<file path="config.mk">
export PLATFORM = asap7
export DESIGN_NAME = key_load_ctrl
export DESIGN_NICKNAME = d
export VERILOG_FILES = /design/src/rtl/key_ctrl_pkg.sv /design/src/rtl/key_shift_par.sv /design/src/rtl/key_load_ctrl.sv
export SDC_FILE = /design/constraint.sdc
export NUM_CORES = 1
export LEC_CHECK = 0
export ABC_AREA = 1
export BUFFER_PORTS_ARGS = -buffer_cell BUFx2_ASAP7_75t_R
export CAP_MARGIN = 20
export CORE_UTILIZATION = 40
export CORNER = BC
export DETAILED_ROUTE_END_ITERATION = 12
export PLACE_DENSITY = 0.68
export SLEW_MARGIN = 20
export SYNTH_ARGS = -nofsm -noshare
export SYNTH_HDL_FRONTEND = slang
export SYNTH_HIERARCHICAL = 1
export SYNTH_MINIMUM_KEEP_SIZE = 0
export SYNTH_SLANG_ARGS = --single-unit
</file>
<file path="constraint.sdc">
# times in ps, capacitances in fF
create_clock -name clk -period 242 [get_ports clk]
set_clock_uncertainty 20 [all_clocks]
set_input_delay 24.2 -clock clk [delete_from_list [all_inputs] [get_ports clk]]
set_output_delay 24.2 -clock clk [all_outputs]
set_load 2 [all_outputs]
</file>
<file path="src/rtl/key_ctrl_pkg.sv">
// Shared types and defaults for the key loader.
// State enum, parity-good constant and default widths.
package key_ctrl_pkg;
   typedef enum logic [2:0] {
      IDLE    = 3'd0,
      SHIFT   = 3'd1,
      CHECK   = 3'd2,
      ARMED   = 3'd3,
      LOCKOUT = 3'd4
   } state_t;

   localparam logic PAR_GOOD     = 1'b0;
   localparam int   KEY_W_DEF    = 8;
   localparam int   MAX_FAIL_DEF = 4;
   localparam int   FAIL_W_DEF   = 3;
endpackage

</file>
<file path="src/rtl/key_shift_par.sv">
// Serial-in key shifter, bit counter and running-XOR parity.
// Ports: clk, rst (async low), i_clr, i_en, i_sdi -> o_key, o_cnt, o_par.
module key_shift_par
   import key_ctrl_pkg::*;
#(
   parameter int KEY_W = KEY_W_DEF,
   parameter int CNT_W = $clog2(KEY_W + 2)
) (
   input  logic             clk,
   input  logic             rst,
   input  logic             i_clr,
   input  logic             i_en,
   input  logic             i_sdi,
   output logic [KEY_W-1:0] o_key,
   output logic [CNT_W-1:0] o_cnt,
   output logic             o_par
);
   logic [KEY_W-1:0] r_key;
   logic [CNT_W-1:0] r_cnt;
   logic             r_par;

   // Key bits arrive LSB first, so shift right and
   // insert at the MSB; the parity bit is not stored.
   always_ff @(posedge clk or negedge rst) begin
      if (!rst) begin
         r_key <= '0;
         r_cnt <= '0;
         r_par <= 1'b0;
      end else if (i_clr) begin
         r_key <= '0;
         r_cnt <= '0;
         r_par <= 1'b0;
      end else if (i_en) begin
         if (r_cnt < CNT_W'(KEY_W))
            r_key <= (r_key >> 1) |
                     (KEY_W'(i_sdi) << (KEY_W - 1));
         r_cnt <= r_cnt + 1'b1;
         r_par <= r_par ^ i_sdi;
      end
   end

   assign o_key = r_key;
   assign o_cnt = r_cnt;
   assign o_par = r_par;
endmodule

</file>
<file path="src/rtl/key_load_ctrl.sv">
// Key provider: serial parity-checked load, arm, clear, lockout.
// Ports: clk, rst (async low), key_sdi/valid/ready, key_clear,
// keyinput, key_armed, fsm_hold, key_err, lockout; zeroize when
// KEY_ZEROIZE_EN is defined.
module key_load_ctrl
   import key_ctrl_pkg::*;
#(
   parameter int KEY_W    = KEY_W_DEF,
   parameter int MAX_FAIL = MAX_FAIL_DEF,
   parameter int FAIL_W   = FAIL_W_DEF
) (
   input  logic             clk,
   input  logic             rst,
   input  logic             key_sdi,
   input  logic             key_valid,
   output logic             key_ready,
   input  logic             key_clear,
   output logic [KEY_W-1:0] keyinput,
   output logic             key_armed,
   output logic             fsm_hold,
   output logic             key_err,
`ifdef KEY_ZEROIZE_EN
   input  logic             zeroize,
`endif
   output logic             lockout
);
   localparam int CNT_W = $clog2(KEY_W + 2);

   state_t            r_state;
   state_t            w_next;
   logic [KEY_W-1:0]  r_key;
   logic [FAIL_W-1:0] r_fail;
   logic [FAIL_W-1:0] w_fail_nxt;
   logic              r_run;
   logic [KEY_W-1:0]  w_sh_key;
   logic [CNT_W-1:0]  w_cnt;
   logic              w_par;
   logic              w_xfer;
   logic              w_good;
   logic              w_last;
   logic              w_zero;
   logic              w_zero_act;
   logic              w_clr;

`ifdef KEY_ZEROIZE_EN
   assign w_zero = zeroize;
`else
   assign w_zero = 1'b0;
`endif

   // Zeroize only acts in legal non-lockout states so that an
   // illegal encoding still falls through to LOCKOUT.
   assign w_zero_act = w_zero &&
      (r_state == IDLE || r_state == SHIFT ||
       r_state == CHECK || r_state == ARMED);

   assign w_xfer     = key_valid && key_ready;
   assign w_good     = (w_par == PAR_GOOD);
   assign w_last     = (w_cnt == CNT_W'(KEY_W));
   assign w_fail_nxt = r_fail + 1'b1;
   assign w_clr      = (r_state == CHECK) || w_zero_act;

   key_shift_par #(
      .KEY_W (KEY_W),
      .CNT_W (CNT_W)
   ) u_shift (
      .clk   (clk),
      .rst   (rst),
      .i_clr (w_clr),
      .i_en  (w_xfer && !w_zero_act),
      .i_sdi (key_sdi),
      .o_key (w_sh_key),
      .o_cnt (w_cnt),
      .o_par (w_par)
   );

   always_ff @(posedge clk or negedge rst) begin
      if (!rst) r_state <= IDLE;
      else      r_state <= w_next;
   end

   always_comb begin
      w_next = r_state;
      unique case (r_state)
         IDLE:    if (w_xfer) w_next = SHIFT;
         SHIFT:   if (w_xfer && w_last) w_next = CHECK;
         CHECK: begin
            if (w_good)
               w_next = ARMED;
            else if (w_fail_nxt == FAIL_W'(MAX_FAIL))
               w_next = LOCKOUT;
            else
               w_next = IDLE;
         end
         ARMED:   if (key_clear) w_next = IDLE;
         LOCKOUT: w_next = LOCKOUT;
         default: w_next = LOCKOUT;
      endcase
      if (w_zero_act) w_next = IDLE;
   end

   // key_ready is held off for one cycle after reset release.
   always_ff @(posedge clk or negedge rst) begin
      if (!rst) begin
         r_key  <= '0;
         r_fail <= '0;
         r_run  <= 1'b0;
      end else begin
         r_run <= 1'b1;
         if (w_zero_act)
            r_key <= '0;
         else if (r_state == CHECK && w_good)
            r_key <= w_sh_key;
         else if (r_state == ARMED && key_clear)
            r_key <= '0;
         if (r_state == CHECK && !w_good && !w_zero_act &&
             r_fail != FAIL_W'(MAX_FAIL))
            r_fail <= w_fail_nxt;
      end
   end

   always_comb begin
      key_ready = r_run &&
                  (r_state == IDLE || r_state == SHIFT);
      key_armed = (r_state == ARMED);
      fsm_hold  = (r_state != ARMED);
      key_err   = (r_state == CHECK) && !w_good && !w_zero_act;
      lockout   = (r_state == LOCKOUT);
      keyinput  = (r_state == LOCKOUT) ? '0 : r_key;
   end
endmodule

</file>
<file path="asap7_excerpts/config.mk">
# Some lines of asap7/config.mk
# The design's config.mk overrides what is set with ?=.
export DONT_USE_CELLS          = *x1p*_ASAP7* *xp*_ASAP7*
export DONT_USE_CELLS          += SDF* ICG*
export IO_PLACER_H             ?= M4
export IO_PLACER_V             ?= M5
export PLACE_DENSITY ?= 0.60
export MIN_ROUTING_LAYER       ?= M2
export MIN_CLK_ROUTING_LAYER   ?= M4
export MAX_ROUTING_LAYER       ?= M7
</file>
<file path="asap7_excerpts/tech.lef">
# Some lines of asap7/lef/asap7_tech_1x_201209.lef
LAYER M1
  TYPE ROUTING ;
  DIRECTION VERTICAL ;
  PITCH 0.036 ;
  WIDTH 0.018 ;
END M1
LAYER M2
  TYPE ROUTING ;
  DIRECTION HORIZONTAL ;
  WIDTH 0.018 ;
  PITCH 0.045 0.036 ;
END M2
LAYER M3
  TYPE ROUTING ;
  DIRECTION VERTICAL ;
  PITCH 0.036 ;
  WIDTH 0.018 ;
END M3
LAYER M4
  TYPE ROUTING ;
  DIRECTION HORIZONTAL ;
  PITCH 0.048 ;
  WIDTH 0.024 ;
END M4
LAYER M5
  TYPE ROUTING ;
  DIRECTION VERTICAL ;
  PITCH 0.048 ;
  WIDTH 0.024 ;
END M5
LAYER M6
  TYPE ROUTING ;
  DIRECTION HORIZONTAL ;
  PITCH 0.064 ;
  WIDTH 0.032 ;
END M6
LAYER M7
  TYPE ROUTING ;
  DIRECTION VERTICAL ;
  PITCH 0.064 ;
  WIDTH 0.032 ;
  TYPE ROUTING ;
  DIRECTION VERTICAL ;
END M7
# Some lines of asap7/lef/asap7sc7p5t_28_R_1x_220121a.lef
SITE asap7sc7p5t
  CLASS CORE ;
  SIZE 0.054 BY 0.270 ;
END asap7sc7p5t
</file>
<file path="asap7_excerpts/setRC.tcl">
# Some lines of asap7/setRC.tcl
# Resistance in kohm and capacitance in fF, per um of wire. Final timing uses extracted values instead.
set_layer_rc -layer M2 -resistance 4.62311E-02 -capacitance 1.84542E-01
set_layer_rc -layer M3 -resistance 3.63251E-02 -capacitance 1.53955E-01
set_layer_rc -layer M4 -resistance 2.03083E-02 -capacitance 1.89434E-01
set_layer_rc -layer M5 -resistance 1.93005E-02 -capacitance 1.71593E-01
set_layer_rc -layer M6 -resistance 1.18619E-02 -capacitance 1.76146E-01
set_layer_rc -layer M7 -resistance 1.25311E-02 -capacitance 1.47030E-01
set_wire_rc -signal -resistance 3.23151E-02 -capacitance 1.73323E-01
set_wire_rc -clock -resistance 5.13971E-02 -capacitance 1.44549E-01
</file>
<file path="asap7_excerpts/cells.lib">
/* Excerpt of the cell library that the flow read, with its values unchanged. It holds, for a
   selection of cell families, the type with the most instances after synthesis of the first run. It
   also covers part of the worst setup path after layout of the first run. Some of that path's arcs
   have their delay table, with only the index points near the path's slews and loads. Further
   tables are examples, with their first few index points only. All files have the units and
   conditions of the first. Other cells, attributes and tables are omitted. */
/* asap7/lib/NLDM/asap7sc7p5t_INVBUF_RVT_FF_nldm_220122.lib.gz */
library (asap7sc7p5t_INVBUF_RVT_FF_nldm_211120) {
  delay_model : table_lookup;
  capacitive_load_unit (1,ff);
  leakage_power_unit : "1pW";
  time_unit : "1ps";
  voltage_unit : "1V";
  input_threshold_pct_fall : 50;
  input_threshold_pct_rise : 50;
  nom_temperature : 0;
  nom_voltage : 0.77;
  output_threshold_pct_fall : 50;
  output_threshold_pct_rise : 50;
  slew_lower_threshold_pct_fall : 10;
  slew_lower_threshold_pct_rise : 10;
  slew_upper_threshold_pct_fall : 90;
  slew_upper_threshold_pct_rise : 90;
  operating_conditions (PVT_0P77V_0C) {
    process : 1;
    temperature : 0;
    voltage : 0.77;
  }
  lu_table_template (delay_template_7x7_x1) {
    variable_1 : input_net_transition;
    variable_2 : total_output_net_capacitance;
  }
  cell (BUFx2_ASAP7_75t_R) {
    area : 0.0729;
    pin (Y) {
      direction : output;
      function : "A";
      max_capacitance : 92.16;
      timing () {
        related_pin : "A";
        timing_sense : positive_unate;
        timing_type : combinational;
        cell_fall (delay_template_7x7_x1) {
          index_1 ("10, 20, 40");
          index_2 ("1.44, 2.88");
          values ( \
            "15.033, 17.2451", \
            "18.1586, 20.3794", \
            "22.9131, 25.2633" \
          );
        }
      }
    }
    pin (A) {
      direction : input;
      capacitance : 0.577042;
    }
  }
  cell (BUFx3_ASAP7_75t_R) {
    area : 0.08748;
    pin (Y) {
      direction : output;
      function : "A";
      max_capacitance : 92.16;
      timing () {
        related_pin : "A";
        timing_sense : positive_unate;
        timing_type : combinational;
        cell_fall (delay_template_7x7_x1) {
          index_1 ("20, 40");
          index_2 ("2.88, 5.76, 11.52");
          values ( \
            "18.4813, 21.196, 26.0084", \
            "23.1935, 26.0286, 30.9357" \
          );
        }
      }
    }
    pin (A) {
      direction : input;
      capacitance : 0.693513;
    }
  }
  cell (INVx1_ASAP7_75t_R) {
    area : 0.04374;
    leakage_power () {
      value : 32.6162;
    }
    pin (Y) {
      direction : output;
      function : "!A";
      max_capacitance : 46.08;
      timing () {
        related_pin : "A";
        timing_sense : negative_unate;
        timing_type : combinational;
        cell_rise (delay_template_7x7_x1) {
          index_1 ("5, 10, 20, 40");
          index_2 ("0.72, 1.44, 2.88");
          values ( \
            "5.14806, 7.10554, 10.9386", \
            "6.61307, 8.77241, 12.5882", \
            "8.68634, 11.5546, 16.0743", \
            "11.5826, 15.3862, 21.4407" \
          );
        }
      }
    }
    pin (A) {
      direction : input;
      capacitance : 0.683716;
    }
  }
}
/* asap7/lib/NLDM/asap7sc7p5t_OA_RVT_FF_nldm_211120.lib.gz */
library (asap7sc7p5t_OA_RVT_FF_nldm_211120) {
  cell (OAI21x1_ASAP7_75t_R) {
    area : 0.11664;
    leakage_power () {
      value : 91.5746;
    }
    pin (Y) {
      direction : output;
      function : "(!A1 * !A2) + (!B)";
      max_capacitance : 46.08;
    }
    pin (A1) {
      direction : input;
      capacitance : 1.23921;
    }
    pin (A2) {
      direction : input;
      capacitance : 1.07892;
    }
    pin (B) {
      direction : input;
      capacitance : 1.37889;
    }
  }
}
/* asap7/lib/NLDM/asap7sc7p5t_SIMPLE_RVT_FF_nldm_211120.lib.gz */
library (asap7sc7p5t_SIMPLE_RVT_FF_nldm_250407) {
  lu_table_template (delay_template_7x7) {
    variable_1 : input_net_transition;
    variable_2 : total_output_net_capacitance;
  }
  cell (AND3x2_ASAP7_75t_R) {
    area : 0.10206;
    pin (Y) {
      direction : output;
      function : "(A * B * C)";
      max_capacitance : 92.16;
      timing () {
        related_pin : "A";
        timing_sense : positive_unate;
        timing_type : combinational;
        cell_rise (delay_template_7x7) {
          index_1 ("5, 10");
          index_2 ("5.76, 11.52");
          values ( \
            "27.5813, 36.007", \
            "28.8687, 37.2853" \
          );
        }
      }
    }
    pin (A) {
      direction : input;
      capacitance : 0.654126;
    }
    pin (B) {
      direction : input;
      capacitance : 0.612335;
    }
    pin (C) {
      direction : input;
      capacitance : 0.645518;
    }
  }
  cell (NOR2x1_ASAP7_75t_R) {
    area : 0.08748;
    pin (Y) {
      direction : output;
      function : "(!A * !B)";
      max_capacitance : 46.08;
      timing () {
        related_pin : "B";
        timing_sense : negative_unate;
        timing_type : combinational;
        cell_fall (delay_template_7x7) {
          index_1 ("40, 80, 160");
          index_2 ("0.72, 1.44");
          values ( \
            "11.1162, 14.5169", \
            "14.1667, 18.6409", \
            "18.2503, 24.149" \
          );
        }
      }
    }
    pin (A) {
      direction : input;
      capacitance : 1.08944;
    }
    pin (B) {
      direction : input;
      capacitance : 1.10419;
    }
  }
}
/* asap7/lib/NLDM/asap7sc7p5t_SEQ_RVT_FF_nldm_220123.lib */
library (asap7sc7p5t_SEQ_RVT_FF_nldm_220123) {
  lu_table_template (delay_template_7x7) {
    variable_1 : input_net_transition;
    variable_2 : total_output_net_capacitance;
  }
  power_lut_template (passive_power_template_7x1) {
    variable_1 : input_transition_time;
  }
  cell (DFFASRHQNx1_ASAP7_75t_R) {
    area : 0.37908;
    leakage_power () {
      value : 190.671;
    }
    pin (QN) {
      direction : output;
      function : "IQN";
      max_capacitance : 46.08;
      timing () {
        related_pin : "CLK";
        timing_sense : non_unate;
        timing_type : rising_edge;
        cell_fall (delay_template_7x7) {
          index_1 ("20, 40, 80");
          index_2 ("1.44, 2.88, 5.76");
          values ( \
            "44.7739, 51.0991, 60.73", \
            "48.9207, 55.2367, 64.8754", \
            "54.4289, 60.7485, 70.3828" \
          );
        }
      }
    }
    pin (CLK) {
      direction : input;
      capacitance : 0.503152;
      internal_power () {
        when : "(!D * !RESETN * !SETN * !QN)";
        rise_power (passive_power_template_7x1) {
          index_1 ("5, 10, 20");
          values ( \
            "0.3345, 0.32966, 0.324972" \
          );
        }
      }
    }
    pin (D) {
      direction : input;
      capacitance : 0.623429;
    }
    pin (RESETN) {
      direction : input;
      capacitance : 0.802909;
    }
    pin (SETN) {
      direction : input;
      capacitance : 1.16446;
    }
    ff (IQN,IQNN) {
      clear : "!SETN";
      clocked_on : "CLK";
      next_state : "!D";
      preset : "!RESETN";
    }
  }
}
</file>
# Word-level counts from Yosys, hierarchy flattened
# Cells that the tools add are included.
# W data, S select, Z words.
# word_totals
output_inout_bits	13
ff_bits	28
inputBits	5
# op_classes
n_lt_le_gt_ge	1
n_addsub	2
reduce_logical	14
bitwise	3
mux	16
n_eq_ne	11
# op_table
op	count
$mux W8	6
$mux W3	5
$pmux W3 S4	1
$mux W4	2
$or A7 B8 Y8	1
$logic_and A1 B1 Y1	7
$eq A3 B2 Y1 const B	2
$eq A3 B3 Y1 const B	2
$reduce_bool A2 Y1	3
$add A4 B1 Y4 const B	1
$eq A4 B4 Y1 const B	1
$lt A4 B4 Y1 const B	1
$ne A2 B1 Y1 const B	2
$add A3 B1 Y3 const B	1
$eq A3 B1 Y1 const B	1
$logic_not A3 Y1	1
$ne A3 B2 Y1 const B	1
$ne A3 B3 Y1 const B	1
$reduce_and A3 Y1	1
$mux W1	2
$ne A2 B2 Y1 const B	1
$reduce_and A2 Y1	1
$logic_or A1 B1 Y1	1
$not A1 Y1	1
$xor A1 B1 Y1	1

# Depth between registers and ports, before layout
# Gate-level depths: netlist of the first run.
# depth
depth_word	7
depth_mapped	9
depth_no_buf	7

# Modules after synthesis
# The synthesis of the first run kept the hierarchy.
# by_module_without_submodules
module	n_inst	seq_area_each_um2	cells_per_inst	area_each_um2
key_load_ctrl	1	5.686	91	12.772
key_shift_par	1	4.928	63	9.506

# Least setup slack after synthesis of the first run
# Ideal clock, no wire load.
# synth_timing
path_type	register -> register
from	register r_state[1]
to	register u_shift.r_cnt[3], in the netlist u_shift/o_cnt[3]
slack_ps	24.1
setup_time_ps	14.9
stages_incl_launch_ff	9
synth_period_minus_slack_ps	217.9
arrival_ps	183.0
required_ps	207.1
cell_sequence	DFFASRHQNx1 -> NAND2x1 -> NOR2x1 -> AND2x2 -> BUFx6f -> NAND2x2 -> NOR3x2 -> AND2x2 -> NOR2x2
# synth_via
elab_chain_len	5
# synth_lines
element	line_no	rtl
start: declaration	key_load_ctrl.sv:29	state_t r_state;
start signal: assignment	key_load_ctrl.sv:79	else r_state <= w_next;
$eq A3 B1 Y1 or $logic_not A3 Y1 (tied branches)	key_load_ctrl.sv:124	(r_state == IDLE || r_state == SHIFT);
$logic_or A1 B1 Y1 (*)	key_load_ctrl.sv:124	
$logic_and A1 B1 Y1 (*)	key_load_ctrl.sv:123	key_ready = r_run &&
named net key_ready	key_load_ctrl.sv:16	output logic key_ready,
$logic_and A1 B1 Y1 (*)	key_load_ctrl.sv:57	assign w_xfer = key_valid && key_ready;
named net w_xfer	key_load_ctrl.sv:38	logic w_xfer;
$reduce_bool A2 Y1 (no source line) (*)	n/a	
end signal: assignment	key_shift_par.sv:37	r_cnt <= r_cnt + 1'b1;
end: declaration	key_shift_par.sv:19	logic [CNT_W-1:0] r_cnt;
# Mark *: on every way through the listed nets, which the timed path passes. The rest lies on a longest branch.
# A chain may end at the register's enable or synchronous reset.

# Worst setup path in the final report of the first run
# layout_timing
from	register r_state[2]
to	output keyinput[0]
# layout_via
elab_chain_len	2
# layout_lines
element	line_no	rtl
$eq A3 B3 Y1	key_load_ctrl.sv:129	keyinput = (r_state == LOCKOUT) ? '0 : r_key;
$mux W8	key_load_ctrl.sv:129	
end: declaration	key_load_ctrl.sv:18	output logic [KEY_W-1:0] keyinput,
# Every way passes these cells.

# The excerpt's cells in the synthesized netlist of the first run
# synth_cells_by_type
cell	count	total_area_um2
DFFASRHQNx1	28	10.614
INVx1	23	1.006
OAI21x1	16	1.866
NOR2x1	15	1.312
BUFx3	1	0.087
BUFx2	1	0.073
types not in the excerpt (19)	70	7.319
total	154	22.278

# Worst setup path after layout of the first run, arc by arc
# Extracted parasitics: loads include the wires, and delays are computed at the effective capacitance, not at the whole load.
# layout_path_start
path_type	register -> output
launch_clock_arrival_ps	37.5
# layout_path_arcs
cell	arc	edges	wire_delay_in_ps	input_slew_ps	load_cap_fF	arc_delay_ps
DFFASRHQNx1	CLK to QN	rise to fall	0.0	33.5	4.25	58.3
BUFx3	A to Y	fall to fall	0.2	35.1	4.60	23.6
INVx1	A to Y	fall to rise	0.3	12.2	0.71	7.0
AND3x2	A to Y	rise to rise	0.1	7.9	10.40	33.7
NOR2x1	B to Y	rise to fall	3.0	40.9	0.61	10.7
BUFx2	A to Y	fall to fall	0.0	11.9	2.14	16.6
# layout_path_end
arrival_ps	191.2
required_ps	197.8
slack_ps	6.6

==> results.sh, run 1 <==
export IMPL_cts_buffers=3
export IMPL_totalPowerFinal_uw=800
export IMPL_hpwlAfterDp_um=255
export IMPL_synth_top_area_share=0.476
export IMPL_ant_nets=0
export IMPL_placed_area_sq_um=25.9
export IMPL_grt_overflow=0
export IMPL_drtIter0Drc=9
export IMPL_period_minus_slack_ps=235
export IMPL_grt_first_pass_wirelength_um=546
export IMPL_synth_largest_area_cell="DFFASRHQNx1"
export IMPL_nNetsFinal=213
export IMPL_synth_seq_cells=28
export IMPL_rsz0062_at_grt="true"
export IMPL_fp_dieH_um=9.46
export IMPL_crit_type="flip-flop to output pin"
export IMPL_power_frac_clock=0.109
export IMPL_hold_class="primary input to flip-flop"
export IMPL_synth_area_leaders="DFFASRHQNx1 48%, OAI21x1 8.4%, NOR2x1 5.9%"
export IMPL_num_vias=1344
export IMPL_p_sw_frac=0.435
export IMPL_io_buffer_count=17
export IMPL_worstPathRequired_ps=198
export IMPL_finalCritPeriodShare=0.973
export IMPL_grtUsageTotal=0.0479
export IMPL_cts_reportedPaths_clkPinSlew_ps=33
export IMPL_start_util=0.413
export IMPL_status="finished, final reports clean"
export IMPL_setup_violations=0
export IMPL_async_reset_ff_frac=1.00
export IMPL_h_tree_depth=1
export IMPL_routed_wl_um=319
export IMPL_ys_flop_type="DFFASRHQNx1"
export IMPL_syn_area_sq_um=22.3
export IMPL_dpl_worst_slack_ps=29.1
export IMPL_fill_cells=318
export IMPL_p_leak_uw=0.0124
export IMPL_cts_setup_buffers=0
export IMPL_slew_headroom=0.719
export IMPL_power_density_mw_per_mm2=29800
export IMPL_ys_seq_area_frac=0.476
export IMPL_vias_per_cell=5.15
export IMPL_grt_max_degree=29
export IMPL_tightest_slew_ps=89.8
export IMPL_drt_first_pass_iters=2
export IMPL_end_kind="output pin"
export IMPL_yosys_warnings=33
export IMPL_n_antenna_cell=0
export IMPL_fin_ws_ps=6.63
export IMPL_reg2reg_depth=6
export IMPL_ys_top_cells_by_count="28 x DFFASRHQNx1, 23 x INVx1, 16 x OAI21x1"
export IMPL_synth_most_common_cell="DFFASRHQNx1"
export IMPL_die_area_sq_um=89.5
export IMPL_fmax_mhz=4250
export IMPL_gp_congestion=0.539
export IMPL_io_pins=18
export IMPL_clockBufferDepth=2
export IMPL_cts_root_buffer="BUFx2"
export IMPL_die_width_um=9.46
export IMPL_wire_per_inst_um=1.22
export IMPL_drive_above_1_share=0.304
export IMPL_path_max_fanout=9
export IMPL_first_global_vias=1299
export IMPL_synth_cell_types=25
export IMPL_rows=27
export IMPL_clkLatencyLatePin_ps=38
export IMPL_hold_viol_final=0
export IMPL_p_seq_frac=0.389
export IMPL_route_detailed_drc=0
export IMPL_p_sw_uw=348
export IMPL_p_comb_frac=0.502
export IMPL_drv_cap=0
export IMPL_fin_setup_tns_ps=0
export IMPL_area_growth_pct=20.5
export IMPL_min_path_cells=5
export IMPL_holdWs_ps=4.39
export IMPL_syn_area_per_cell_sq_um=0.145
export IMPL_clock_sinks=28
export IMPL_worstPathArrival_ps=191
export IMPL_fin_area_sq_um=26.8
export IMPL_slew_violations=0
export IMPL_synth_cells=154
export IMPL_cts_tree="done"
export IMPL_startpoint_type="flip-flop"
export IMPL_internal_power_uw=452
export IMPL_fp_coreArea_sq_um=53.9
export IMPL_ir_drop_mv=5.80
cells in the final DEF, fill, tap and decap left out, types with 2 or more instances in the layout:
cell type / count
NAND3x1: 4
NOR2x2: 3
DFFASRHQNx1: 28
OA21x2: 2
OAI21x1: 16
AND3x1: 10
INVx2: 2
AND2x2: 4
INVx1: 23
NOR2x1: 15
TIEHIx1: 29
NAND2x2: 4
BUFx3: 2
AO21x2: 8
INVx3: 3
BUFx2: 28
NAND2x1: 13
AO21x1: 5
worst max-delay path: stages, from the launching register on:
cell and delay (ps):
DFFASRHQNx1 58, BUFx3 24, INVx1 7, AND3x2 34
NOR2x1 11, BUFx2 17
path summary, 6_finish.rpt:
path / start / to / slack [ps]
setup / recovery: r_state[2] / keyinput[0] / 7
hold / removal: key_clear / r_state[1] / 4
setup reg to reg: r_state[0] / r_key[1] / 23
hold reg to reg: r_key[5] / r_key[5] / 20
max in group asynchronous: rst / r_fail[2] / 171
min in group asynchronous: rst / u_shift/o_key[2] / 9
what timing repair did:
| action | 4_1_cts | 5_1_grt |
|---|---|---|
| hold endpoints to repair | 32 | 0 |
| hold buffers | 8 | 0 |
| endpoints found under the setup margin | 9 | 1 |
| pin swaps | 0 | 0 |
| resized for setup | 1 | 0 |
area by class of cell:
type,count,area [sq um],area share
Sequential cell,28,10.6,0.395
Clock buffer,4,0.394,0.0147
Tap cell,54,1.57,0.0587
Multi-Input combinational cell,90,9.56,0.356
Inverter,29,1.43,0.0532
Tie cell,29,1.27,0.0473
Timing Repair Buffer,27,2.00,0.0744
stage by stage:
step,util,cells
floorplan,-,181
global placement,0.479,249
detailed placement,0.479,249
CTS,0.498,261
global route,0.498,261
finish,0.498,261
metal layers:
metal | vias up | wire length [um] | track usage
M1 | 549 | - | -
M2 | 737 | 126 | 0.101
M3 | 47 | 159 | 0.0984
M4 | 11 | 23 | 0.0153
M5 | 0 | 9 | 0.0193
M6 | 0 | 0 | 0
M7 | - | 0 | 0
sequential cells by signal, summed over array words and instances, names as in the netlist:
name	count
u_shift/o_key	8
r_fail	3
u_shift/o_par	1
u_shift/o_cnt	4
r_run	1
r_state	3
r_key	8
power by group through the flow:
stage                     sequential (uW)  combinational [uW]  clock [uW]
after floorplan                       314                 351           0
after global placement                315                 400           0
after detailed placement              317                 402           0
after CTS                             312                 406        88.2
after global routing                  317                 423        92.1
final                                 311                 402        86.9
kinds of logic after synthesis:
| kind of cell | synth area share |
|---|---|
| flops | 0.476 |
| simple gates | 0.267 |
| compound gates | 0.154 |
| xor+xnor | 0.00720 |
| buf+inv | 0.0910 |
| other cells | 0.00393 |
Note: power is estimated with default switching activity, not from simulation.
==> run 2, diff against run 1 <==
--- a/config.mk
+++ b/config.mk
@@ -5,7 +5,6 @@
 export SDC_FILE = /design/constraint.sdc
 export NUM_CORES = 1
 export LEC_CHECK = 0
-export ABC_AREA = 1
 export BUFFER_PORTS_ARGS = -buffer_cell BUFx2_ASAP7_75t_R
 export CAP_MARGIN = 20
 export CORE_UTILIZATION = 40
==> results.sh, run 2 <==
export IMPL_status="finished, final reports clean"
export IMPL_crit_family="flip-flops"
export IMPL_grt_max_degree=29
export IMPL_io_pins=18
export IMPL_area_growth_pct=19.0
export IMPL_h_tree_depth=1
export IMPL_synth_largest_area_cell="DFFASRHQNx1"
export IMPL_fin_area_sq_um=25.3
export IMPL_drv_cap=0
export IMPL_reg2reg_depth=5
export IMPL_drive_above_1_share=0.308
export IMPL_p_leak_uw=0.0117
export IMPL_p_seq_frac=0.485
export IMPL_syn_area_sq_um=21.3
export IMPL_worst_path_buf_inv=2
export IMPL_grt_overflow=0
export IMPL_path_max_fanout=9
export IMPL_synth_top_area_share=0.498
export IMPL_crit_chain="INVx1, AND3x2, NOR2x1, BUFx2"
export IMPL_m2_length_um=142
export IMPL_p_comb_frac=0.398
export IMPL_synth_cells=149
export IMPL_num_vias=1378
export IMPL_period_minus_slack_ps=230
export IMPL_cts_tree="done"
export IMPL_p_sw_frac=0.363
export IMPL_n_antenna_cell=0
export IMPL_ys_flop_type="DFFASRHQNx1"
export IMPL_crit_path_top_delay_cell="DFFASRHQNx1"
export IMPL_crit_type="flip-flop to output pin"
export IMPL_wire_per_inst_um=1.32
export IMPL_clockBufferDepth=2
export IMPL_fin_cells=250
export IMPL_m3_usage=0.0945
export IMPL_synth_seq_cells=28
export IMPL_worstPathArrival_ps=186
export IMPL_globalRoute_busiestLayer="M2"
export IMPL_ant_nets=0
export IMPL_drt_first_pass_iters=2
export IMPL_grtUsageTotal=0.0508
export IMPL_worstPathRequired_ps=198
export IMPL_gr_usage_m4=0.0150
export IMPL_cts_root_buffer="BUFx2"
export IMPL_async_reset_ff_frac=1.00
export IMPL_ys_seq_area_frac=0.498
export IMPL_synth_cell_types=32
export IMPL_final_common_cell="INVx1"
export IMPL_finalCritPeriodShare=0.952
export IMPL_cp_slowest_stage_delay_ps=58
export IMPL_first_global_vias=1247
export IMPL_r2r_start="r_state[1]"
export IMPL_synth_most_common_cell="INVx1"
export IMPL_hold_class="primary input to flip-flop"
export IMPL_tightest_slew_ps=96.5
export IMPL_fp_dieH_um=9.30
export IMPL_startpoint="r_state[2]"
export IMPL_vias_per_cell=5.51
export IMPL_clkLatencyLatePin_ps=37
export IMPL_grt_first_pass_wirelength_um=576
export IMPL_internal_power_uw=357
export IMPL_io_buffer_count=17
export IMPL_p_sw_uw=203
export IMPL_hold_start="key_sdi"
export IMPL_yosys_warnings=33
export IMPL_wl_m3_um=152
export IMPL_slew_headroom=0.698
export IMPL_cts_reportedPaths_clkPinSlew_ps=32
export IMPL_worstHoldEndpoint="u_shift/o_par"
export IMPL_clock_sinks=28
export IMPL_dpl_cell_count=238
export IMPL_rsz0062_at_grt="false"
export IMPL_gp_congestion=0.514
export IMPL_end_kind="output pin"
export IMPL_start_util=0.419
export IMPL_cts_buffers=3
export IMPL_globalRoutem2Util=0.126
export IMPL_area_sequential_sq_um=10.6
export IMPL_power_frac_clock=0.117
export IMPL_r2r_slack_ps=21
export IMPL_final_cell_mix="32 x INVx1, 29 x BUFx2, 29 x TIEHIx1, 28 x DFFASRHQNx1, 12 x NOR2x1"
export IMPL_min_path_cells=4
export IMPL_synth_area_leaders="DFFASRHQNx1 50%, INVx1 6.6%, NOR2x1 4.9%"
export IMPL_placed_area_sq_um=24.5
export IMPL_wl_m4_um=29
export IMPL_ir_drop_mv=4.51
export IMPL_rows=26
export IMPL_drtIter0Drc=74
export IMPL_syn_area_per_cell_sq_um=0.143
export IMPL_fmax_mhz=4340
export IMPL_fill_cells=279
export IMPL_startpoint_type="flip-flop"
export IMPL_slew_violations=0
export IMPL_nNetsFinal=205
export IMPL_power_density_mw_per_mm2=22100
export IMPL_hold_viol_final=0
export IMPL_route_detailed_drc=0
export IMPL_routed_wl_um=329
export IMPL_fin_setup_tns_ps=0
export IMPL_fp_coreArea_sq_um=50.8
export IMPL_setup_violations=0
export IMPL_die_width_um=9.30
export IMPL_multi_input_area_sq_um=8.28
export IMPL_holdWs_ps=2.99
export IMPL_ys_top_cells_by_count="32 x INVx1, 28 x DFFASRHQNx1, 12 x NOR2x1"
export IMPL_r2r_end="u_shift/o_key[2]"
export IMPL_hpwlAfterDp_um=242
export IMPL_die_area_sq_um=86.4
==> run 2: changes by cell type in the layout (fill, tap and decap cells not counted), moves of 4 or more <==
cell and change:
OAI21x1 -13, INVx1 +9, AO32x1 +8, OA211x2 +8, AND3x1 -7, AO21x2 -7
NAND2x1 -4, NAND3x1 -4, OA21x2 +4
==> run 2: timing repair <==
action,CTS,global route
hold endpoints to repair,32,0
setup buffers,0,0
gates resized for setup,1,0
hold buffers,9,0
setup endpoints to repair,5,0
==> run 2: worst max path at each step <==
| stage | cells after the start | end |
|---|---|---|
| after detailed placement | 5 | u_shift/o_key[2] |
| after CTS | 4 | keyinput[7] |
| final | 4 | keyinput[7] |
| after floorplan | 8 | u_shift/o_key[3] |
| after global routing | 4 | keyinput[7] |
| after global placement | 5 | u_shift/o_key[2] |
==> run 2: tightest hold or removal path, stage by stage <==
cell,delay [ps]
BUFx2,10
BUFx2,13
AND3x1,11
OA21x2,15
==> run 2: layout make-up <==
cell class                 count  area share
multi-input combinational     78       0.327
tap                           52      0.0598
inverter                      33      0.0575
tie                           29      0.0501
clock buffer                   3     0.00863
timing repair buffer          27      0.0783
sequential                    28       0.419
==> run 2: power by group through the flow <==
stage                     sequential (uW)  combinational (uW)  clock [uW]
after CTS                             272                 225        67.5
after floorplan                       268                 201           0
final                                 272                 223        65.5
after global placement                278                 219           0
after detailed placement              278                 220           0
after global routing                  276                 236        72.2
==> run 2: metal layers <==
metal  share of wire  vias to the layer above
M1                 -                      552
M2              0.43                      745
M3              0.46                       75
M4             0.088                        6
M5             0.012                        0
M6                 0                        0
M7                 0                        -
==> run 2: kinds of logic (layout without fill, tap and decap cells) <==
family,count (synthesis),count (layout),share of synthesized area
xor+xnor,2,2,0.0157
other cells,2,29,0.00411
flops,28,28,0.498
compound gates,34,34,0.186
simple gates,42,42,0.186
buf+inv,41,63,0.110
==> run 2: per-stage QoR <==
step	power, uW	util	worst slack [ps]
finish	561	0.499	11.6
global route	584	0.499	3.74
detailed placement	497	0.481	30.2
global placement	496	0.481	34.2
floorplan	468	-	24.4
CTS	565	0.499	12.1
